==> config.mk <==
export PLATFORM = ihp-sg13g2
export DESIGN_NAME = d8_mul_seq
export DESIGN_NICKNAME = d
export VERILOG_FILES = /design/src/rtl/d8_mul_seq.sv
export SDC_FILE = /design/constraint.sdc
export NUM_CORES = 1
export LEC_CHECK = 0
export BUFFER_PORTS_ARGS = -buffer_cell sg13g2_buf_2
export CORE_MARGIN = 22
export CORE_UTILIZATION = 54
export DETAILED_ROUTE_END_ITERATION = 7
export GPL_TIMING_DRIVEN = 1
export PLACE_DENSITY = 0.93
export SLEW_MARGIN = 20
export SYNTH_ARGS = -nofsm -noshare
export SYNTH_HDL_FRONTEND = slang
export SYNTH_SLANG_ARGS = --single-unit
==> constraint.sdc <==
create_clock -name clk -period 1.4 [get_ports clk]
set_input_delay 0.21 -clock clk [delete_from_list [all_inputs] [get_ports clk]]
set_output_delay 0.21 -clock clk [all_outputs]
set_load 0.01 [all_outputs]
==> src/rtl/d8_mul_seq.sv <==
// Sequential 8x8->16 unsigned shift-and-add multiplier borrowing the shared 8-bit ALU.
// Optional early termination on an all-zero remaining multiplier: define D8_MUL_EARLY_EXIT_EN.
module d8_mul_seq #(
    parameter int unsigned DONE_HOLD = 1
) (
    input  logic        clk,
    input  logic        rst_n,
    input  logic        start,
    input  logic        clr,
    input  logic [7:0]  mcand,
    input  logic [7:0]  mplier,
    output logic        busy,
    output logic        done,
    output logic [15:0] prod,
    input  logic [2:0]  cpu_ctrl_alu,
    input  logic [7:0]  cpu_a,
    input  logic [7:0]  cpu_b,
    output logic [2:0]  alu_ctrl_alu,
    output logic [7:0]  alu_a,
    output logic [7:0]  alu_b,
    input  logic [7:0]  alu_s,
    input  logic        alu_c
);

    typedef enum logic [0:0] {StIdle, StRun} state_e;

    state_e      state_q, state_d;
    logic [7:0]  mc_q, mc_d;
    logic [7:0]  hi_q, hi_d;
    logic [7:0]  lo_q, lo_d;
    logic [2:0]  cnt_q, cnt_d;
    logic [15:0] prod_q, prod_d;
    logic        done_q, done_d;

`ifdef D8_MUL_EARLY_EXIT_EN
    logic [7:0]  remain_mask;
    logic [3:0]  exit_shamt;
    logic [15:0] exit_prod;

    // lo[7-cnt:0] still holds unconsumed multiplier bits; the rest is product.
    assign remain_mask = 8'hFF >> cnt_q;
    assign exit_shamt  = 4'd8 - {1'b0, cnt_q};
    assign exit_prod   = {hi_q, lo_q} >> exit_shamt;
`endif

    always_comb begin
        state_d      = state_q;
        mc_d         = mc_q;
        hi_d         = hi_q;
        lo_d         = lo_q;
        cnt_d        = cnt_q;
        prod_d       = prod_q;
        done_d       = (DONE_HOLD != 0) ? done_q : 1'b0;
        alu_ctrl_alu = cpu_ctrl_alu;
        alu_a        = cpu_a;
        alu_b        = cpu_b;

        if (state_q == StRun) begin
            alu_ctrl_alu = 3'b001;
            alu_a        = hi_q;
            alu_b        = lo_q[0] ? mc_q : 8'h00;
        end

        if (clr) begin
            state_d = StIdle;
            done_d  = 1'b0;
        end else begin
            unique case (state_q)
                StIdle: begin
                    if (start) begin
                        mc_d    = mcand;
                        hi_d    = 8'h00;
                        lo_d    = mplier;
                        cnt_d   = 3'd0;
                        done_d  = 1'b0;
                        state_d = StRun;
                    end
                end
                StRun: begin
`ifdef D8_MUL_EARLY_EXIT_EN
                    if ((lo_q & remain_mask) == 8'h00) begin
                        prod_d  = exit_prod;
                        done_d  = 1'b1;
                        state_d = StIdle;
                    end else
`endif
                    begin
                        // 9-bit sum shifted right one place keeps the carry.
                        hi_d  = {alu_c, alu_s[7:1]};
                        lo_d  = {alu_s[0], lo_q[7:1]};
                        cnt_d = cnt_q + 3'd1;
                        if (cnt_q == 3'd7) begin
                            prod_d  = {alu_c, alu_s, lo_q[7:1]};
                            done_d  = 1'b1;
                            state_d = StIdle;
                        end
                    end
                end
                default: state_d = StIdle;
            endcase
        end
    end

    always_ff @(posedge clk or negedge rst_n) begin
        if (!rst_n) begin
            state_q <= StIdle;
            mc_q    <= 8'h00;
            hi_q    <= 8'h00;
            lo_q    <= 8'h00;
            cnt_q   <= 3'd0;
            prod_q  <= 16'h0000;
            done_q  <= 1'b0;
        end else begin
            state_q <= state_d;
            mc_q    <= mc_d;
            hi_q    <= hi_d;
            lo_q    <= lo_d;
            cnt_q   <= cnt_d;
            prod_q  <= prod_d;
            done_q  <= done_d;
        end
    end

    assign busy = (state_q == StRun);
    assign done = done_q;
    assign prod = prod_q;

endmodule

# ---- After elaboration in Yosys (flattened, before gate mapping)
# Cells that the tools add are included.
dict set report word_totals {
  ff_bits 45
  in_bits 48
  out_inout_bits 37
  elab_cells 36
}
dict set report op_classes {
  addsub 1
  eq_ne 4
  mux 18
  n_bitwise 2
  n_reduce_logical 4
}
# cell count
set ops {}
lappend ops {{8-bit two-way mux} 5}
lappend ops {{8-bit case mux with 2 select lines} 2}
lappend ops {{1-bit two-way mux} 6}
lappend ops {{3-bit two-way mux} 2}
lappend ops {{3-bit case mux with 2 select lines} 1}
lappend ops {{3-bit AND reduction} 2}
lappend ops {{1-bit case mux with 2 select lines} 2}
lappend ops {{2-bit AND reduction} 2}
lappend ops {{3-bit by 1-bit adder with 3-bit output, second input constant} 1}
lappend ops {{3-bit equality test, second input constant} 1}
lappend ops {{3-bit by 2-bit != test with 1-bit output, second input constant} 1}
lappend ops {{3-bit != test, second input constant} 1}
lappend ops {{2-bit != test, second input constant} 1}
lappend ops {{1-bit NOT} 2}

# ---- Longest topological paths before layout
# Gate-level depths: netlist of the first run.
dict set report logic_depth {
  word_depth 4
  mapped_depth 6
  depth_no_buf 3
}

# ---- Worst setup path before layout of the first run
# No wires, ideal clock.
dict set report synth_timing {
  path_type {flip-flop to output port}
  from {register state_q, in the netlist busy}
  to {output alu_a[0]}
  arrival_ns 0.857
  required_time_ns 1.190
  setup_slack_ns 0.333
  path_stages_with_launch 5
  path_buffers 3
  path_cell_list {dfrbpq_1 -> buf_8 -> buf_2 -> buf_1 -> mux2_1}
}
dict set report synth_via {
  elab_chain_cells 1
}
# element line_no
set synth_rtl {}
lappend synth_rtl {{start: declaration} 27} ;# state_e state_q, state_d;
lappend synth_rtl {{start signal: assignment} 106} ;# state_q <= StIdle;
lappend synth_rtl {{start signal: assignment} 114} ;# state_q <= state_d;
lappend synth_rtl {{8-bit two-way mux} 58} ;# if (state_q == StRun) begin
lappend synth_rtl {{end: declaration} 19} ;# output logic [7:0] alu_a,
# No other way between the ends.

# ---- Final worst setup path of the first run
dict set report layout_timing {
  from {register state_q, in the netlist busy}
  to {output alu_b[1]}
}
dict set report layout_via {
  elab_chain_cells 1
}
# element line_no
set layout_rtl {}
lappend layout_rtl {{8-bit two-way mux} 58}
lappend layout_rtl {{end: declaration} 20} ;# output logic [7:0] alu_b,
# No other way between the ends.

==> results of run 1 <==
-- how the worst max path moves through the flow --
| stage | startpoint | to | slack [ps] | cells past startpoint |
|---|---|---|---|---|
| floorplan | busy | alu_a[0] | 330 | 4 |
| global placement | cnt_q[0] | prod[6] | 290 | 4 |
| detailed placement | busy | alu_a[4] | 260 | 4 |
| CTS | busy | alu_a[4] | 0.03 | 4 |
| global route | busy | alu_b[1] | 30 | 6 |
| finish | busy | alu_b[1] | 140 | 5 |
-- timing repair --
action / CTS / global route
endpoints found under the hold margin: 0 / 0
gates resized for setup: 0 / 3
endpoints found under the setup margin: 0 / 16
-- report_power, final --
part / internal, mW / total, mW / switching (mW)
Combinational: 0.285 / 0.479 / 0.194
Sequential: 2.03 / 2.13 / 0.0945
Clock: 0.242 / 0.512 / 0.269
Total: 2.56 / 3.12 / 0.558
-- final cells by class --
cell class / instances / area, um^2 / area share [%]
sequential: 45 / 2200 / 46.8
multi-input combinational: 96 / 1380 / 29.4
timing repair buffer: 102 / 914 / 19.4
clock buffer: 9 / 131 / 2.77
inverter: 11 / 59.9 / 1.27
clock inverter: 3 / 16.3 / 0.347
-- routing by layer --
| metal | wire length, um | global-route usage [%] |
|---|---|---|
| Metal2 | 4480 | 18.4 |
| Metal3 | 3390 | 10.3 |
| Metal4 | 157 | 0 |
| Metal5 | 0 | 0 |
-- sequential cells by signal, summed over array words and instances (netlist names) --
signal  cells
mc_q        8
done        1
hi_q        8
busy        1
lo_q        8
cnt_q       3
prod       16
-- worst max-delay path, stage by stage, from the launching register on --
cell and delay, ps:
dfrbpq_1 240, buf_2 150, and2_1 210, a22oi_1 100
inv_1 50, buf_2 90
-- placed cells by master, fill, tap and decap left out, types with 3 or more instances in the layout --
cell type  count
buf_1          9
inv_1         14
buf_2         92
a21o_1         8
buf_4         10
mux2_1        51
nor2b_1        5
and2_1         9
o21ai_1        5
a22oi_1        8
or2_1          3
dfrbpq_1      45
-- stage by stage --
step	hold slack, ps	worst slack, ps	instances	util (%)	cell area [um^2]
CTS	163	0.0309	266	71.4	4700
global route	152	25.3	266	71.5	4710
finish	172	135	266	71.5	4710
detailed placement	304	257	254	69.1	4560
global placement	300	290	254	69.1	4560
floorplan	288	333	160	-	3750
-- cells by family after synthesis --
logic type,after synthesis,synth area share [%]
compound gates,21,6.23
buf+inv,19,4.31
mux,51,24.7
simple gates,24,6.00
flops,45,58.8
-- synthesized netlist by cell type (2+ instances only) --
| cell type | number | area share (%) |
|---|---|---|
| a21o_1 | 8 | 2.7 |
| a22oi_1 | 8 | 2.3 |
| and2_1 | 9 | 2.2 |
| buf_1 | 3 | 0.58 |
| buf_2 | 2 | 0.48 |
| buf_8 | 2 | 1.3 |
| dfrbpq_1 | 45 | 59 |
| inv_1 | 11 | 1.6 |
| mux2_1 | 51 | 25 |
| nand2b_1 | 2 | 0.48 |
| nor2b_1 | 5 | 1.2 |
| o21ai_1 | 5 | 1.2 |
| or2_1 | 3 | 0.73 |
==> impl_metrics.tcl, run 1 <==
set metrics [dict create \
    grt_max_degree 9 \
    cts_root_buffer "buf_4" \
    hold_path_startpoint "mcand[6]" \
    drive_gt1_share_pct 39.1 \
    diodes 0 \
    seq_area_frac_synth_pct 58.8 \
    wl_per_cell_um 30.2 \
    syn_inst 160 \
    cts_setup_buffers 0 \
    setup_viol 0 \
    row_count 21 \
    worst_setup_path_start_kind "register" \
    cts_max_path_buffers 2 \
    drv_fanout 0 \
    r2r_cells 4 \
    drc 0 \
    grt_pass1_wl_um 11800 \
    first_pass_iters 4 \
    ys_warn_count 1 \
    crit_path_end_kind "output pin" \
    antenna_left 0 \
    crit_required_ps 1190 \
    setup_tns_ps 0 \
    vias_per_cell 5.68 \
    n_tap_cell 0 \
    gp_congestion 0.574 \
    cts_buffers 9 \
    syn_area_um2 3750 \
    start_util_pct 56.9 \
    hp-class "in -> reg" \
    power.leakage_nw 155 \
    post-dp-hpwl_um 6680 \
    track_usage_pct 6.93 \
    rrSetupSlack_ps 220 \
    whs_endpoint "mc_q[6]" \
    worst_slew_pin_slew_ps 372 \
    synth-seq-cells 45 \
    ys.flop_type "dfrbpq_1" \
    cts_hold_buf 0 \
    post-route-min-period_ps 1260 \
    critPathArrivalTime_ps 1050 \
    synth_nets 208 \
    num-nets-final 313 \
    fp.dieH_um 127 \
    path_class "reg -> out" \
    hold_depth 2 \
    fillers 281 \
    skew_ps 4.37 \
    cap_violations 0 \
    hold_viol_final 0 \
    slew_headroom_pct 85.2 \
    area_growth_pct 25.6 \
    status "finished, final reports clean" \
    report.final.slew_viol_count 0 \
    vias 1511 \
    die_area_um2 16200 \
    design.core.area_um2 6590 \
    power_mw 3.12 \
    powerDensity_nw_per_um2 662 \
    drtIter0Drc 111 \
    period_share_pct 90.4 \
    r2r_start "cnt_q[0]" \
    antenna_found_initial 0 \
    path_clk_slew_ps 40 \
    rsz0062_at_grt "false" \
    yosys.cell_types.count 19 \
    numPortBuffers 84 \
    r2r-end "prod[3]" \
    first_global_vias 1655 \
    cts_tree "built" \
    die_width_um 127 \
    syn_avg_cell_area_um2 23.4 \
    max_freq_mhz 791 \
    clkLatencyLatePin_ps 220 \
    cp_max_fo 8 \
    peakVddDrop_uv 8810 \
    ios 85 \
    clock_sinks 45 \
    overflow 0 \
    finalWirelength_um 8030 \
    htreeDepth 3 \
]
Power figures use the tool's default switching activity.
==> run 2: changes to the inputs <==
Settings changed: PLACE_DENSITY 0.93 to 0.87, SLEW_MARGIN 20 to unset.
==> run 2 against run 1 <==
Global-route usage rose by 0.22 points. First-iteration DRC count fell by 27%. Total power rose by 0.13%. Highest routed layer unchanged.
==> impl_metrics.tcl, run 2 (same netlist as run 1, synthesis figures left out) <==
set metrics [dict create \
    first_pass_iters 4 \
    grt_max_degree 9 \
    metal2_usage_pct 18.7 \
    num-nets-final 314 \
    setup_viol 0 \
    diodes 0 \
    worst_slew_pin_slew_ps 393 \
    cts_buffers 9 \
    worstSetupEndpoint "alu_a[3]" \
    drive_gt1_share_pct 37.5 \
    path_cells "buf_2, buf_2, mux2_1, buf_2" \
    crit_required_ps 1190 \
    design.core.area_um2 6590 \
    setup_tns_ps 0 \
    max_freq_mhz 765 \
    numPortBuffers 84 \
    powerDensity_nw_per_um2 664 \
    crit_path_end_kind "output pin" \
    use_metal4_pct 0 \
    power.leakage_nw 150 \
    path_clk_slew_ps 50 \
    wl_per_cell_um 30.4 \
    peakVddDrop_uv 4590 \
    finalWirelength_um 8130 \
    htreeDepth 3 \
    antenna_found_initial 0 \
    clock_sinks 45 \
    rsz0062_at_grt "false" \
    status "finished, final reports clean" \
    cts_tree "built" \
    track_usage_pct 7.15 \
    cp_max_fo 8 \
    critPathArrivalTime_ps 1100 \
    hp-class "in -> reg" \
    cts_root_buffer "buf_4" \
    final_cell_mix "buf_2 (88), mux2_1 (51), dfrbpq_1 (45)" \
    die_area_um2 16200 \
    r2r-end "prod[9]" \
    first_global_vias 1676 \
    cp_slowest_cell "dfrbpq_1" \
    vias 1495 \
    cts_max_path_buffers 2 \
    ios 85 \
    report.final.slew_viol_count 0 \
    fp.dieH_um 127 \
    antenna_left 0 \
    skew_ps 5.74 \
    path_class "reg -> out" \
    vias_per_cell 5.60 \
    area_growth_pct 25.4 \
    die_width_um 127 \
    slew_headroom_pct 84.3 \
    post-route-min-period_ps 1310 \
    drc 0 \
    period_share_pct 93.3 \
    gp_congestion 0.567 \
    cap_violations 0 \
    grt.busiest_layer "Metal2" \
    rrSetupSlack_ps 230 \
    grt_pass1_wl_um 12100 \
    drtIter0Drc 81 \
    fillers 301 \
    cp-startpoint "busy" \
    n_tap_cell 0 \
    largest_reg_flops 16 \
    cp_slowest_stage_delay_ps 270 \
    final_common_cell "buf_2" \
    row_count 21 \
    r2r_start "busy" \
    worst_setup_path_start_kind "register" \
    crit_path_frequent_cell "buf_2" \
    post-dp-hpwl_um 6600 \
    r2r_cells 4 \
    overflow 0 \
    clkLatencyLatePin_ps 240 \
    hold_viol_final 0 \
    final_util_pct 71.4 \
    drv_fanout 0 \
    start_util_pct 56.9 \
    metal3_usage_pct 10.8 \
]
run 2: stage by stage:
| stage | power [mW] | hold slack (ps) | instances | setup WS, ps | area, um^2 |
|---|---|---|---|---|---|
| after floorplan | 2.39 | 288 | 160 | 333 | 3750 |
| after global placement | 2.61 | 300 | 255 | 266 | 4550 |
| after detailed placement | 2.63 | 303 | 255 | 234 | 4550 |
| after CTS | 3.14 | 158 | 267 | 48.2 | 4700 |
| after global routing | 3.24 | 140 | 267 | 34.4 | 4700 |
| final | 3.12 | 160 | 267 | 93.3 | 4700 |
run 2: worst max-delay path, delay by kind of cell (launching register included):
kind / cells / cell delay (ps)
buffers and inverters: 3 / 390
flip-flops: 1 / 270
multiplexers: 1 / 190
run 2: final cells by class:
type	instances	area, um^2	share of cell area [%]
sequential	45	2200	46.9
multi-input combinational	96	1390	29.5
timing repair buffer	103	907	19.3
clock buffer	9	131	2.78
inverter	11	59.9	1.27
clock inverter	3	16.3	0.347
run 2: how the worst min path moves through the flow:
stage	startpoint	end	slack, ps	depth (start not counted)
finish	mcand[4]	mc_q[4]	160	2
global route	mcand[0]	mc_q[0]	140	2
CTS	mcand[4]	mc_q[4]	160	2
detailed placement	hi_q[6]	hi_q[6]	300	1
global placement	hi_q[7]	hi_q[7]	300	1
floorplan	cnt_q[2]	cnt_q[2]	290	2
run 2: repair_timing:
| action | in CTS | in global routing |
|---|---|---|
| endpoints found under the setup margin | 6 | 12 |
| resized for setup | 1 | 2 |
| pin swaps | 0 | 0 |
| hold buffers | 0 | 0 |
| setup buffers | 0 | 0 |
run 2: power by group:
| part | total, mW | internal [mW] | switching, mW |
|---|---|---|---|
| sequential | 2.13 | 2.03 | 0.0949 |
| combinational | 0.478 | 0.284 | 0.194 |
| clock | 0.516 | 0.242 | 0.274 |
| total | 3.12 | 2.56 | 0.563 |
run 2: routing by layer:
| metal | share of wire (%) | vias up | routed length [um] |
|---|---|---|---|
| Metal5 | 0 | - | 0 |
| Metal4 | 1.3 | 0 | 104 |
| Metal3 | 41 | 19 | 3350 |
| Metal2 | 57 | 669 | 4670 |
| Metal1 | - | 807 | - |
